### config.mk
export PLATFORM = asap7
export DESIGN_NAME = alu_ctrl_flat
export DESIGN_NICKNAME = d
export VERILOG_FILES = /design/src/rtl/alu_ctrl_if.sv /design/src/rtl/alu_ctrl.sv /design/src/flat_wrapper.sv
export SDC_FILE = /design/constraint.sdc
export NUM_CORES = 1
export LEC_CHECK = 0
export BUFFER_PORTS_ARGS = -buffer_cell BUFx2_ASAP7_75t_R
export CORE_UTILIZATION = 59
export CORNER = TC
export DETAILED_ROUTE_END_ITERATION = 10
export GPL_TIMING_DRIVEN = 1
export PLACE_DENSITY = 0.8
export SYNTH_ARGS = -nofsm -noshare
export SYNTH_HDL_FRONTEND = slang
export SYNTH_SLANG_ARGS = --single-unit
### constraint.sdc
# times in ps, capacitances in fF
create_clock -name clock -period 410 [get_ports clock]
set_input_delay 41 -clock clock [delete_from_list [all_inputs] [get_ports clock]]
set_output_delay 41 -clock clock [all_outputs]
set_load 3 [all_outputs]
### src/rtl/alu_ctrl_if.sv
// Instruction handshake and ALU issue/result bus between alu_ctrl and its environment.
// The controller takes the slave view; the instruction source and the ALU take the master view.
interface alu_ctrl_if;
    logic        instr_valid;
    logic [15:0] instr;
    logic        instr_ready;
    logic [7:0]  alu_reg1;
    logic [7:0]  alu_reg2;
    logic [3:0]  alu_func;
    logic [2:0]  alu_spec_fun;
    logic [7:0]  alu_res;
    logic        alu_br;

    modport slave (
        input  instr_valid,
        input  instr,
        input  alu_res,
        input  alu_br,
        output instr_ready,
        output alu_reg1,
        output alu_reg2,
        output alu_func,
        output alu_spec_fun
    );

    modport master (
        output instr_valid,
        output instr,
        output alu_res,
        output alu_br,
        input  instr_ready,
        input  alu_reg1,
        input  alu_reg2,
        input  alu_func,
        input  alu_spec_fun
    );
endinterface

### src/rtl/alu_ctrl.sv
// Multi-cycle issue controller: decodes 16-bit instructions, drives a registered ALU,
// then writes the result into a 4x8 register file or redirects the program counter.
module alu_ctrl (
    input  logic        clock,
    input  logic        reset,
    alu_ctrl_if.slave   bus,
    output logic [7:0]  pc,
    output logic        retire,
    output logic        illegal,
    input  logic [1:0]  dbg_addr,
    output logic [7:0]  dbg_data
);
    localparam logic [3:0] OP_ADD  = 4'b0000;
    localparam logic [3:0] OP_SLL  = 4'b0011;
    localparam logic [3:0] OP_SLR  = 4'b0100;
    localparam logic [3:0] OP_SPEC = 4'b0111;
    localparam logic [3:0] OP_BLT  = 4'b1010;
    localparam logic [3:0] OP_BE   = 4'b1011;

    localparam logic [2:0] SF_INC  = 3'b000;
    localparam logic [2:0] SF_AND1 = 3'b001;
    localparam logic [2:0] SF_DEC  = 3'b011;

    typedef enum logic [1:0] {
        IDLE    = 2'd0,
        ISSUE   = 2'd1,
        CAPTURE = 2'd2
    } state_t;

    state_t      state_reg, state_next;

    logic [3:0]  op_reg, op_next;
    logic [1:0]  dst_reg, dst_next;
    logic [5:0]  imm_reg, imm_next;
    logic [7:0]  pc_reg, pc_next;
    logic        retire_reg, retire_next;
    logic        illegal_reg, illegal_next;
    logic [7:0]  reg1_reg, reg1_next;
    logic [7:0]  reg2_reg, reg2_next;
    logic [3:0]  func_reg, func_next;
    logic [2:0]  spec_reg, spec_next;

    logic [7:0]  rf_reg [4];
    logic [3:0]  wr_sel;
    logic        wr_en;

    logic [3:0]  in_op;
    logic [1:0]  in_rd;
    logic [1:0]  in_rs;
    logic [1:0]  in_rt;
    logic [5:0]  in_imm;
    logic [2:0]  in_sf;
    logic        in_legal;
    logic        cur_branch;
    logic [7:0]  branch_off;

    assign in_op  = bus.instr[15:12];
    assign in_rd  = bus.instr[11:10];
    assign in_rs  = bus.instr[9:8];
    assign in_rt  = bus.instr[7:6];
    assign in_imm = bus.instr[5:0];
    assign in_sf  = in_imm[5:3];

    always_comb begin
        in_legal = 1'b0;
        case (in_op)
            OP_ADD, OP_SLL, OP_SLR, OP_BLT, OP_BE:
                in_legal = 1'b1;
            OP_SPEC:
                in_legal = (in_sf == SF_INC) || (in_sf == SF_AND1) || (in_sf == SF_DEC);
            default:
                in_legal = 1'b0;
        endcase
    end

    assign cur_branch = (op_reg == OP_BLT) || (op_reg == OP_BE);
    assign branch_off = {{2{imm_reg[5]}}, imm_reg};

    // State register
    always_ff @(posedge clock or posedge reset) begin
        if (reset) begin
            state_reg <= IDLE;
        end else begin
            state_reg <= state_next;
        end
    end

    // Next-state and datapath control; every target holds unless overridden below.
    always_comb begin
        state_next   = state_reg;
        op_next      = op_reg;
        dst_next     = dst_reg;
        imm_next     = imm_reg;
        pc_next      = pc_reg;
        retire_next  = 1'b0;
        illegal_next = 1'b0;
        reg1_next    = reg1_reg;
        reg2_next    = reg2_reg;
        func_next    = func_reg;
        spec_next    = spec_reg;
        wr_en        = 1'b0;

        // A rejected word advances the pc on the cycle its illegal pulse is shown.
        if (illegal_reg) begin
            pc_next = pc_reg + 8'd1;
        end

        case (state_reg)
            IDLE: begin
                if (bus.instr_valid) begin
                    op_next  = in_op;
                    dst_next = in_rd;
                    imm_next = in_imm;
                    if (in_legal) begin
                        state_next = ISSUE;
                        func_next  = in_op;
                        spec_next  = (in_op == OP_SPEC) ? in_sf : 3'b000;
                        reg1_next  = rf_reg[in_rs];
                        reg2_next  = rf_reg[in_rt];
                    end else begin
                        illegal_next = 1'b1;
                        retire_next  = 1'b1;
                    end
                end
            end
            ISSUE: begin
                state_next = CAPTURE;
            end
            CAPTURE: begin
                state_next  = IDLE;
                retire_next = 1'b1;
                if (cur_branch) begin
                    pc_next = pc_reg + (bus.alu_br ? branch_off : 8'd1);
                end else begin
                    pc_next = pc_reg + 8'd1;
                    wr_en   = 1'b1;
                end
            end
            default: begin
                state_next = IDLE;
            end
        endcase
    end

    always_ff @(posedge clock or posedge reset) begin
        if (reset) begin
            op_reg      <= '0;
            dst_reg     <= '0;
            imm_reg     <= '0;
            pc_reg      <= '0;
            retire_reg  <= 1'b0;
            illegal_reg <= 1'b0;
            reg1_reg    <= '0;
            reg2_reg    <= '0;
            func_reg    <= '0;
            spec_reg    <= '0;
        end else begin
            op_reg      <= op_next;
            dst_reg     <= dst_next;
            imm_reg     <= imm_next;
            pc_reg      <= pc_next;
            retire_reg  <= retire_next;
            illegal_reg <= illegal_next;
            reg1_reg    <= reg1_next;
            reg2_reg    <= reg2_next;
            func_reg    <= func_next;
            spec_reg    <= spec_next;
        end
    end

    genvar gi;
    generate
        for (gi = 0; gi < 4; gi++) begin : g_wr_sel
            assign wr_sel[gi] = wr_en && (dst_reg == 2'(gi));
        end
    endgenerate

    // Register file needs a reset to zero, so it stays in flops rather than RAM.
    always_ff @(posedge clock or posedge reset) begin
        if (reset) begin
            for (int i = 0; i < 4; i++) begin
                rf_reg[i] <= '0;
            end
        end else begin
            for (int i = 0; i < 4; i++) begin
                if (wr_sel[i]) begin
                    rf_reg[i] <= bus.alu_res;
                end
            end
        end
    end

    assign bus.instr_ready  = (state_reg == IDLE);
    assign bus.alu_reg1     = reg1_reg;
    assign bus.alu_reg2     = reg2_reg;
    assign bus.alu_func     = func_reg;
    assign bus.alu_spec_fun = spec_reg;
    assign pc               = pc_reg;
    assign retire           = retire_reg;
    assign illegal          = illegal_reg;
    assign dbg_data         = rf_reg[dbg_addr];

    a_illegal_retires: assert property (@(posedge clock) disable iff (reset)
        illegal_reg |-> retire_reg);
    a_retire_in_idle: assert property (@(posedge clock) disable iff (reset)
        retire_reg |-> (state_reg == IDLE));
    a_state_encoding: assert property (@(posedge clock) disable iff (reset)
        state_reg != 2'd3);
endmodule
### src/flat_wrapper.sv
// flat-port wrapper written by rule: the top's interface ports become plain ports
module alu_ctrl_flat 
  (clock, reset, pc, retire, illegal, dbg_addr, dbg_data, bus_instr_valid, bus_instr, bus_alu_res, bus_alu_br, bus_instr_ready, bus_alu_reg1, bus_alu_reg2, bus_alu_func, bus_alu_spec_fun);
  alu_ctrl_if bus_i ();
  input  logic clock;
  input  logic reset;
  output logic [7:0] pc;
  output logic retire;
  output logic illegal;
  input  logic [1:0] dbg_addr;
  output logic [7:0] dbg_data;
  input wire logic [$bits(bus_i.instr_valid)-1:0] bus_instr_valid;
  input wire logic [$bits(bus_i.instr)-1:0] bus_instr;
  input wire logic [$bits(bus_i.alu_res)-1:0] bus_alu_res;
  input wire logic [$bits(bus_i.alu_br)-1:0] bus_alu_br;
  output wire logic [$bits(bus_i.instr_ready)-1:0] bus_instr_ready;
  output wire logic [$bits(bus_i.alu_reg1)-1:0] bus_alu_reg1;
  output wire logic [$bits(bus_i.alu_reg2)-1:0] bus_alu_reg2;
  output wire logic [$bits(bus_i.alu_func)-1:0] bus_alu_func;
  output wire logic [$bits(bus_i.alu_spec_fun)-1:0] bus_alu_spec_fun;
  assign bus_i.instr_valid = bus_instr_valid;
  assign bus_i.instr = bus_instr;
  assign bus_i.alu_res = bus_alu_res;
  assign bus_i.alu_br = bus_alu_br;
  assign bus_instr_ready = bus_i.instr_ready;
  assign bus_alu_reg1 = bus_i.alu_reg1;
  assign bus_alu_reg2 = bus_i.alu_reg2;
  assign bus_alu_func = bus_i.alu_func;
  assign bus_alu_spec_fun = bus_i.alu_spec_fun;
  alu_ctrl u_core (.clock(clock), .reset(reset), .bus(bus_i), .pc(pc), .retire(retire), .illegal(illegal), .dbg_addr(dbg_addr), .dbg_data(dbg_data));
endmodule
## Word-level counts from Yosys, hierarchy flattened

Cells that the tools add are included.

| word-level totals | value |
|---|---|
| word-level logic and storage cells | 79 |
| register bits after elaboration | 79 |
| output and inout port bits | 42 |

| operators by class | value |
|---|---|
| magnitude comparators | 3 |
| equality and inequality tests | 16 |
| reductions and logical operators | 16 |
| add/sub/neg operators | 2 |
| multiplexer cells | 24 |
| bitwise gates (word level) | 3 |

Operators with widths:

| operator | count |
|---|---|
| 2-to-1 mux 8 bit | 10 |
| binary-select mux 8 bit (select 2 bit) | 3 |
| equality test 4 bit, second input constant | 4 |
| >= comparator 3 bit, second input constant | 3 |
| inverter 2 -> 3 bit | 3 |
| adder 8 x 1 -> 8 bit, second input constant | 1 |
| adder 8 bit | 1 |
| equality test 4 x 3 -> 1 bit, second input constant | 2 |
| equality test 2 bit, second input constant | 3 |
| 2-to-1 mux 1 bit | 5 |
| OR reduction 5 bit | 1 |
| equality test 2 x 1 -> 1 bit, second input constant | 2 |
| equality test 4 x 2 -> 1 bit, second input constant | 1 |
| logical AND 1 bit | 4 |
| zero test 2 bit | 2 |
| zero test 4 bit | 1 |
| 2-to-1 mux 2 bit | 2 |
| one-hot mux 1 bit (2 select lines) | 2 |
| one-hot mux 2 bit (2 select lines) | 1 |
| AND reduction 2 bit | 2 |
| equality test 3 x 1 -> 1 bit, second input constant | 1 |
| equality test 3 x 2 -> 1 bit, second input constant | 1 |
| zero test 3 bit | 1 |
| logical OR 1 bit | 3 |
| other kinds (5) | 5 |

## Logic depth before layout (Yosys ltp)

Gate-level depths: netlist (run 1).

| depth | value |
|---|---|
| depth after elaboration | 7 |
| depth in mapped cells | 12 |
| gate-level depth less buffers | 10 |

## Worst setup path before layout (run 1)

No wires, ideal clock.

| timing | value |
|---|---|
| path kind | flip-flop to flip-flop |
| start | register u_core.pc_reg[1] (netlist: u_core.pc[1]) |
| end | register u_core.pc_reg[6] (netlist: u_core.pc[6]) |
| data required time | 390.2 ps |
| period minus slack after synthesis | 354.6 ps |
| arrival time | 334.8 ps |
| path buffers | 0 |
| stages on the path, launching flop included | 10 |
| setup time | 19.8 ps |
| path slack | 55.4 ps |
| path through | DFFASRHQNx1 INVx1 FAx1 AO221x1 OA21x2 OAI21x1 OA211x2 OA21x2 XNOR2x2 OA211x2 |

| between the ends | value |
|---|---|
| word-level cells in the longest chain between the ends | 3 |

RTL lines:

| element | line | text |
|---|---|---|
| start, declared | alu_ctrl.sv:35 | `logic [7:0] pc_reg, pc_next;` |
| start signal, assigned | alu_ctrl.sv:161 | `pc_reg <= pc_next;` |
| adder 8 x 1 -> 8 bit / adder 8 bit (equally long branches) | alu_ctrl.sv:105, alu_ctrl.sv:135, alu_ctrl.sv:133 |  |
| 2-to-1 mux 8 bit, on equally long branches | alu_ctrl.sv:104, alu_ctrl.sv:132 |  |
| 2-to-1 mux 8 bit * | alu_ctrl.sv:108 | `case (state_reg)` |

Every way passes the cells marked *; elsewhere a longest branch is shown, timed or not. The select of a mux whose other input is x is not followed.
A chain may end at the register's enable or synchronous reset.

## Final worst setup path (run 1)

| timing | value |
|---|---|
| start | register u_core.pc_reg[0] (netlist: u_core.pc[0]) |
| end | register u_core.pc_reg[6] (netlist: u_core.pc[6]) |

The elaborated chain is that of the path after synthesis.

==> results of run 1 <==
[metrics by stage]
stage	std cells	power (uW)	util (%)	hold slack [ps]	instance area, um^2
after global placement	727	931	67.1	61.1	78.7
after CTS	750	1090	69.1	0.182	81.0
final	760	1090	69.7	2.71	81.7
after floorplan	603	852	-	51.7	73.4
after detailed placement	727	941	67.1	62.5	78.7
after global routing	760	1130	69.7	0.00232	81.7
[worst paths after layout]
| kind | startpoint | endpoint | slack [ps] | cells after the start |
|---|---|---|---|---|
| max in group asynchronous | reset | u_core.rf_reg[3] | 296 | 3 |
| worst min-delay path | bus_alu_res[0] | u_core.rf_reg[24] | 3 | 2 |
| worst min register to register | u_core.state_reg[0] | u_core.state_reg[1] | 62 | 1 |
| worst max-delay path | u_core.pc[0] | u_core.pc[6] | 44 | 10 |
| min in group asynchronous | reset | u_core.bus.alu_reg1[5] | 4 | 2 |
| worst max register to register | u_core.pc[0] | u_core.pc[6] | 44 | 10 |
[critical path: stages (launching register included)]
cell         delay, ps
DFFASRHQNx1         78
AO21x1              27
INVx1               14
FAx1                41
AO221x1             39
OA21x2              24
OAI21x1             14
OA211x2             34
OA21x2              25
XNOR2x2             28
OA211x2             25
[layout make-up]
class	count	area, um^2	share of cell area, %
clock buffer	12	1.47	1.80
clock inverter	4	0.335	0.410
inverter	71	3.19	3.91
multi-input combinational	345	34.6	42.3
sequential	78	29.6	36.2
tap	80	2.33	2.85
tie	78	3.41	4.17
timing repair buffer	92	6.82	8.35
[Yosys cell counts, types with 4 or more instances]
library cell   n  area share, %
OR2x2          9            1.1
NOR2x1         7           0.87
INVx1         69            4.3
AND3x1         6           0.75
XNOR2x2        9            2.1
OR3x1         35            4.4
DFFASRHQNx1   78             42
OA21x2        85             12
BUFx2         26            2.7
NAND2x1       92             11
AND2x2         5           0.62
OR4x1          4           0.58
OA211x2       47            7.8
AO21x1        26            3.2
[power groups by stage]
stage                     Clock (uW)  Combinational (uW)  Sequential [uW]
after floorplan                    0                 436              416
after global placement             0                 494              436
after detailed placement           0                 502              439
after CTS                        151                 505              433
after global routing             159                 530              440
final                            150                 506              434
[per-layer routing]
| layer | GRT usage, % | share of wire [%] | wire [um] | up-vias |
|---|---|---|---|---|
| M2 | 25.6 | 38 | 511 | 2809 |
| M6 | 0 | 0 | 0 | 0 |
| M7 | 0 | 0 | 0 | - |
| M5 | 3.40 | 3.7 | 50 | 0 |
| M1 | - | - | - | 1988 |
| M3 | 18.5 | 47 | 631 | 340 |
| M4 | 2.84 | 12 | 159 | 56 |
[cell families after synthesis]
kind of cell / after synthesis
flip-flops: 78
AND/OR/NAND/NOR: 163
XOR/XNOR: 10
AO/OA/AOI/OAI: 170
buffers and inverters: 102
other: 1
adder cells (fa/ha/maj): 2
[what timing repair did]
action / CTS / global route
resized for setup: 0 / 0
hold buffers: 7 / 10
setup buffers: 0 / 0
hold endpoints to repair: 7 / 19
==> run metrics, run 1 <==
Syn Std Cell Area around 70 um^2; DIE WIDTH 12.9 um; Cells after Synth 526; ys async rst share 100%; Total GRT Usage between 10% and 20%; DRT Pass-1 Iters 4; most frequent cells in the layout NAND2x1 (92), BUFx2 (88), OA21x2 (85); Max Clock Skew 4.82 ps; CP Capture Type register; vias in the first global route roughly 4600; Std-Cell Rows 40; fin nets roughly 710; leakage roughly 0.054 uW; period utilisation layout between 80 and 90%; CTS tree built; FILL cells about 640; Hold Crit Class input port to register; die area ~170 um^2; # IOs 72; share of cells above drive strength 1 around two fifths; CP Class register to register; xor-xnor portion of the synthesized cell area approximately 2.3%; routed len/inst ~1.8 um; P_sw 407 uW; Die Ht about 13 um; maxcap violations 0; Critical Path RT roughly 460 ps; area grow syn2layout 16.6%; vias per inst between 6 and 7; Root Driver BUFx4; dpl ws about 35 ps; Worst-path clk slew 27 ps; Unique masters post-synth 32; Setup TNS 0 ps; DRC 0; nature of the critical path startpoint register; CP Max Fanout 6; fin crit period around 370 ps; worst-margin pin slew 169 ps; internal power between 600 and 700 uW; final wirelength between 1000 and 1500 um; f_max ~2700 MHz; number of CTS-inserted buffers 9; Antenna diodes 0; first-pass GRT wire length roughly 2200 um; area of the core ~120 um^2; main combinational cell family by area after synthesis compound AO/OA/AOI/OAI gates; flops & latches, synth 78; adder-cell share of the synthesized area less than 1%; post-DP HPWL roughly 1000 um; Hold Fails Final Rpt 0; Setup violations, final 0; setup ws final about 44 ps; RSZ-0062 raised after global routing false; CTS max path bufs 2; Ys Warns 1; vias between 5000 and 6000; initial core utilization 59.8%; PwrDens roughly 13000 nW/um^2; GRT overflow 0; Sw Share 37.4%; Max Slew Vio Count 0; Flop pwr share 39.8%; compound-gate portion of the synthesized area 26.0%; status completed; largest net degree at the start of global routing between 40 and 50; Comb pwr share between 40 and 50%; Simple-Gate Fraction of Synth Area 20.6%; commonest non-fill, non-tap cell in the layout NAND2x1; clock sink count slightly below 80; sequential fraction of the synthesis area 42.2%; IO Port Bufs 71; CTS H-tree lvls 3; VDD IR-drop max slightly below 7 mV; prevailing post-synth register cell DFFASRHQNx1; clock latency on the worst-skew pair approximately 65 ps; number of nets with antenna violations after routing 0; DR iter-0 viols ~190; Final Wtd Congestion 0.534; Worst slew margin 47.2%; clock network power share between 10% and 20%; CP arrival around 420 ps; syn_area_per_cell 0.133 um^2; flip-flop count of the largest register after layout 32
No activity file was read; power rests on OpenSTA's default activity.
==> run 2: changes to the inputs <==
--- a/config.mk
+++ b/config.mk
@@ -10,7 +10,7 @@
 export CORNER = TC
 export DETAILED_ROUTE_END_ITERATION = 10
 export GPL_TIMING_DRIVEN = 1
-export PLACE_DENSITY = 0.8
+export PLACE_DENSITY = 0.84
 export SYNTH_ARGS = -nofsm -noshare
 export SYNTH_HDL_FRONTEND = slang
 export SYNTH_SLANG_ARGS = --single-unit
==> run metrics, run 2 (synthesis gave the netlist of run 1 again) <==
PwrDens about 13000 nW/um^2; IO Port Bufs just over 70; Max Slew Vio Count 0; CTS H-tree lvls 3; Critical Path RT ~460 ps; dpl cell area between 70 and 80 um^2; Sw Share between 30% and 40%; clock sink count between 70 and 80; # resized after CTS 0; number of CTS-inserted buffers 9; CP Class register to register; Comb pwr share between 40 and 50%; DRT Pass-1 Iters 4; beginning of the critical path u_core.pc[1]; leakage roughly 0.053 uW; area of the core 117 um^2; Std-Cell Rows 40; FILL cells around 600; Antenna diodes 0; CP Capture Type register; post-CTS setup buffer count 0; Root Driver BUFx4; maxcap violations 0; Final Wtd Congestion approximately 0.56; Hold Fails Final Rpt 0; clock network power share ~14%; vias in the first global route 4606; post-DP HPWL around 1000 um; internal power ~670 uW; worst-margin pin slew ~140 ps; period utilisation layout roughly 90%; CTS max path bufs 2; WL M4 179 um; share of cells above drive strength 1 approximately 40%; CP arrival 415 ps; DR iter-0 viols 120; wire length on M2 511 um; Storage cell area slightly below 30 um^2; largest net degree at the start of global routing between 40 and 50; Die Ht ~13 um; CP Max Fanout 7; die area 166 um^2; dpl ws approximately 36 ps; final cell count without fillers 760; r2r endpoint u_core.pc[6]; number of nets with antenna violations after routing 0; # IOs approximately 70; vias between 5000 and 6000; initial core utilization about three fifths; commonest non-fill, non-tap cell in the layout NAND2x1; P_sw 419 uW; final instance area ~82 um^2; RSZ-0062 raised after global routing false; DRC 0; vias per inst approximately 7; setup ws final roughly 43 ps; area occupied by multi-input gates between 30 and 40 um^2; Setup violations, final 0; Design Power approximately 1100 uW; Total GRT Usage roughly 10%; first-pass GRT wire length around 2200 um; routed len/inst approximately 1.8 um; fin nets between 700 and 800; Worst-path clk slew between 20 and 30 ps; M3 wire len 646 um; Hold Crit Class input port to async pin; R2R Path Start u_core.pc[1]; nature of the critical path startpoint register; f_max between 2000 and 3000 MHz; clock latency on the worst-skew pair about 65 ps; placed cells about 730; FF-to-FF setup slack approximately 43 ps; area grow syn2layout 17.1%; status completed; flip-flop count of the largest register after layout 32; Max Clock Skew 4.47 ps; final wirelength around 1400 um; most frequent cells in the layout NAND2x1 (92), BUFx2 (89), OA21x2 (85); Worst slew margin 54.9%; Flop pwr share 39.8%; VDD IR-drop max 5.84 mV; GRT overflow 0; R2R cell count 9; Setup TNS 0 ps; CTS tree built; fin crit period around 370 ps; DIE WIDTH roughly 13 um
==> run 2: routing by layer <==
metal  track usage, %  part of all wire (%)  up-vias
M1                  -                     -     1989
M2               25.8                    37     2828
M3               19.0                    47      383
M4               2.89                    13       39
M5               2.43                   2.3        2
M6                  0                     0        0
M7                  0                     0        -
==> run 2: how the worst max path moves through the flow <==
stage / slack, ps / end
2_1_floorplan: 55 / u_core.pc[6]
3_3_place_gp: 44 / u_core.pc[6]
3_5_place_dp: 36 / u_core.pc[6]
4_1_cts: 46 / u_core.pc[6]
5_1_grt: 32 / u_core.pc[6]
6_report: 43 / u_core.pc[6]
==> run 2: what timing repair did <==
item / 4_1_cts / 5_1_grt
hold buffers: 14 / 4
endpoints found under the hold margin: 30 / 6
setup endpoints to repair: 0 / 0
==> run 2: final cells by class <==
cell class	instances	area share, %
Timing Repair Buffer	92	8.30
Clock buffer	10	1.33
Inverter	71	3.89
Tap cell	80	2.84
Clock inverter	6	1.28
Sequential cell	78	36.0
Multi-Input combinational cell	345	42.2
Tie cell	78	4.16
==> run 2: through the flow <==
step                hold slack, ps  util (%)
global placement              67.3      67.0
global route                  1.61      70.0
detailed placement            66.0      67.0
CTS                          0.504      69.7
finish                      0.0564      70.0
floorplan                     51.7         -
==> run 2: power by group through the flow <==
stage | combinational [uW] | sequential (uW) | clock (uW)
floorplan | 436 | 416 | 0
global placement | 495 | 435 | 0
detailed placement | 503 | 438 | 0
CTS | 507 | 432 | 147
global route | 532 | 439 | 156
finish | 508 | 433 | 146
==> run 2: critical path, stage by stage, from the launching register on <==
cell and delay, ps:
DFFASRHQNx1 82, INVx1 30, FAx1 47, AO221x1 39, OA21x2 24, OAI21x1 14
OA211x2 34, OA21x2 25, XNOR2x2 28, OA211x2 25
==> run 3: changes to the inputs <==
--- a/config.mk
+++ b/config.mk
@@ -5,12 +5,13 @@
 export SDC_FILE = /design/constraint.sdc
 export NUM_CORES = 1
 export LEC_CHECK = 0
+export ABC_AREA = 1
 export BUFFER_PORTS_ARGS = -buffer_cell BUFx2_ASAP7_75t_R
 export CORE_UTILIZATION = 59
 export CORNER = TC
 export DETAILED_ROUTE_END_ITERATION = 10
 export GPL_TIMING_DRIVEN = 1
-export PLACE_DENSITY = 0.84
+export PLACE_DENSITY = 0.83
 export SYNTH_ARGS = -nofsm -noshare
 export SYNTH_HDL_FRONTEND = slang
 export SYNTH_SLANG_ARGS = --single-unit
==> run metrics, run 3 <==
CP Capture Type primary output; die area 181 um^2; post-DP HPWL 1120 um; PwrDens about 12000 nW/um^2; Final Wtd Congestion 0.543; status completed; setup ws final about 100 ps; FF-to-FF setup slack between 100 and 150 ps; first-pass GRT wire length ~2400 um; CP arrival 268 ps; CTS max path bufs 2; final wirelength about 1500 um; number of CTS-inserted buffers 9; GRT overflow 0; period utilisation layout 75.4%; share of Yosys cell area claimed by the top area cell type between 30% and 40%; DRT Pass-1 Iters 4; IO Port Bufs approximately 70; Cells on Worst Hold Path 3; clock network power share approximately 14%; R2R cell count 7; area grow syn2layout 15.6%; Synth top cells by count INVx1 (98), DFFASRHQNx1 (78), NAND2x1 (76), AO21x1 (65), NOR2x1 (58); largest area contributor in the netlist DFFASRHQNx1; # IOs 72; Root Driver BUFx4; Worst slew margin roughly two fifths; Ys Warns 1; placed cells slightly above 800; area of the core between 100 and 150 um^2; sequential fraction of the synthesis area about two fifths; Max Clock Skew between 3 and 4 ps; CTS tree built; CP Class input port to primary output; Std-Cell Rows 42; Total GRT Usage roughly a tenth; P_sw 471 uW; number of nets with antenna violations after routing 0; clock sink count between 70 and 80; VDD IR-drop max approximately 4.7 mV; CP Max Fanout 24; R2R Path Start u_core.state_reg[0]; vias in the first global route between 5000 and 6000; fin crit period between 300 and 400 ps; clock latency on the worst-skew pair roughly 64 ps; area occupied by multi-input gates between 40 and 50 um^2; Syn Std Cell Area around 78 um^2; Critical Path RT roughly 370 ps; DR iter-0 viols a little over 90; Setup violations, final 0; fin nets slightly below 800; nature of the critical path startpoint input port; ys async rst share 100%; Antenna diodes 0; Storage cell area just under 30 um^2; top-count cell post-synth INVx1; Comb pwr share 48.3%; ranking of synthesized cells by area DFFASRHQNx1 (38%), NAND2x1 (8.6%), AO21x1 (7.3%), NAND2x2 (6.6%), NOR2x1 (6.5%); FILL cells ~660; Setup TNS 0 ps; maxcap violations 0; DRC 0; Cells after Synth 599; flops & latches, synth between 70 and 80; Hold Fails Final Rpt 0; vias approximately 5600; flip-flop count of the largest register after layout 32; DIE WIDTH around 13 um; prevailing post-synth register cell DFFASRHQNx1; largest net degree at the start of global routing between 40 and 50; final cell count without fillers 843; leakage 0.0574 uW; hold path endpoint u_core.bus.alu_func[1]; commonest non-fill, non-tap cell in the layout INVx1; Die Ht about 13 um; Flop pwr share 37.6%; r2r endpoint u_core.pc[1]; Max Slew Vio Count 0; hold path start bus_instr[13]; initial core utilization roughly three fifths; Sw Share 42.8%; routed len/inst roughly 1.7 um; f_max 3230 MHz; internal power around 630 uW; dpl ws 104 ps; syn_area_per_cell between 0.1 and 0.15 um^2; Hold Crit Class input port to register; vias per inst about 6.7; worst-margin pin slew ~190 ps; Unique masters post-synth 33; Worst-path clk slew 24 ps; share of cells above drive strength 1 between 20% and 30%; CTS H-tree lvls 3; RSZ-0062 raised after global routing false; most frequent cells in the layout INVx1 (97), BUFx2 (90), DFFASRHQNx1 (78), TIEHIx1 (78), NAND2x1 (76)
run 3: cell count changes after synthesis, moves of 21 or more:
cell | previous run | this run
AOI21x1 | 1 | 22
INVx1 | 69 | 98
NOR2x1 | 7 | 58
OA211x2 | 47 | 2
NAND2x2 | 0 | 35
OA21x2 | 85 | 35
AO21x1 | 26 | 65
OR3x1 | 35 | 1
OAI21x1 | 2 | 34
run 3: area by class of cell:
| type | count | share of cell area [%] |
|---|---|---|
| multi-input cells | 386 | 45.1 |
| flip-flops and latches | 78 | 33.0 |
| repair buffers | 94 | 7.85 |
| inverters | 107 | 5.44 |
| tie cells | 78 | 3.80 |
| well taps | 84 | 2.73 |
| clock buffers | 14 | 1.92 |
| clock inverters | 2 | 0.163 |
run 3: routing by layer:
metal / track usage (%) / wire [um] / vias to the layer above
M5: 3.16 / 43 / 0
M3: 20.4 / 724 / 367
M4: 2.76 / 162 / 47
M7: 0 / 0 / -
M2: 23.5 / 534 / 3097
M6: 0 / 0 / 0
M1: - / - / 2130
run 3: through the flow:
step           util [%]  power (uW)  instance area (um^2)  hold slack (ps)
2_1_floorplan         -         853                  81.0             47.2
3_3_place_gp       67.0         936                  86.5             56.9
3_5_place_dp       67.0         947                  86.5             57.1
4_1_cts            69.4        1100                  89.6            0.525
5_1_grt            69.4        1140                  89.7             1.62
6_report           69.4        1100                  89.7             5.36
run 3: power groups by stage:
| stage | combinational [uW] | sequential [uW] | clock (uW) |
|---|---|---|---|
| floorplan | 445 | 408 | 0 |
| detailed placement | 527 | 420 | 0 |
| global route | 557 | 420 | 163 |
| finish | 531 | 414 | 155 |
| CTS | 531 | 414 | 157 |
| global placement | 517 | 418 | 0 |
run 3: worst max-delay path, stage by stage:
cell and delay [ps]:
BUFx2 27, INVx1 93, AO21x1 40, AO21x1 18, OA21x2 22, BUFx2 23
run 3: cell families after synthesis:
group                      count (synthesis)  synth area share (%)
AOI/OAI and AO/OA                        177                  23.7
buffers and inverters                    134                  9.67
DFF                                       78                  38.1
xor gates and xnor gates                   2                 0.413
other                                      1                0.0564
adders and majority gates                  1                 0.263
and+or+nand+nor                          206                  27.8
run 3: worst max-delay path by stage:
stage / depth (start not counted) / to / start
after global routing: 6 / dbg_data[2] / dbg_addr[0]
after global placement: 9 / u_core.bus.alu_reg2[6] / bus_instr[15]
after floorplan: 8 / u_core.pc[4] / u_core.pc[1]
after CTS: 6 / dbg_data[2] / dbg_addr[0]
final: 6 / dbg_data[5] / dbg_addr[0]
after detailed placement: 10 / u_core.pc[6] / bus_alu_br
run 3: what timing repair did:
action / CTS / global route
setup buffers: 0 / 0
hold buffers: 17 / 1
endpoints found under the hold margin: 17 / 2
resized for setup: 0 / 0
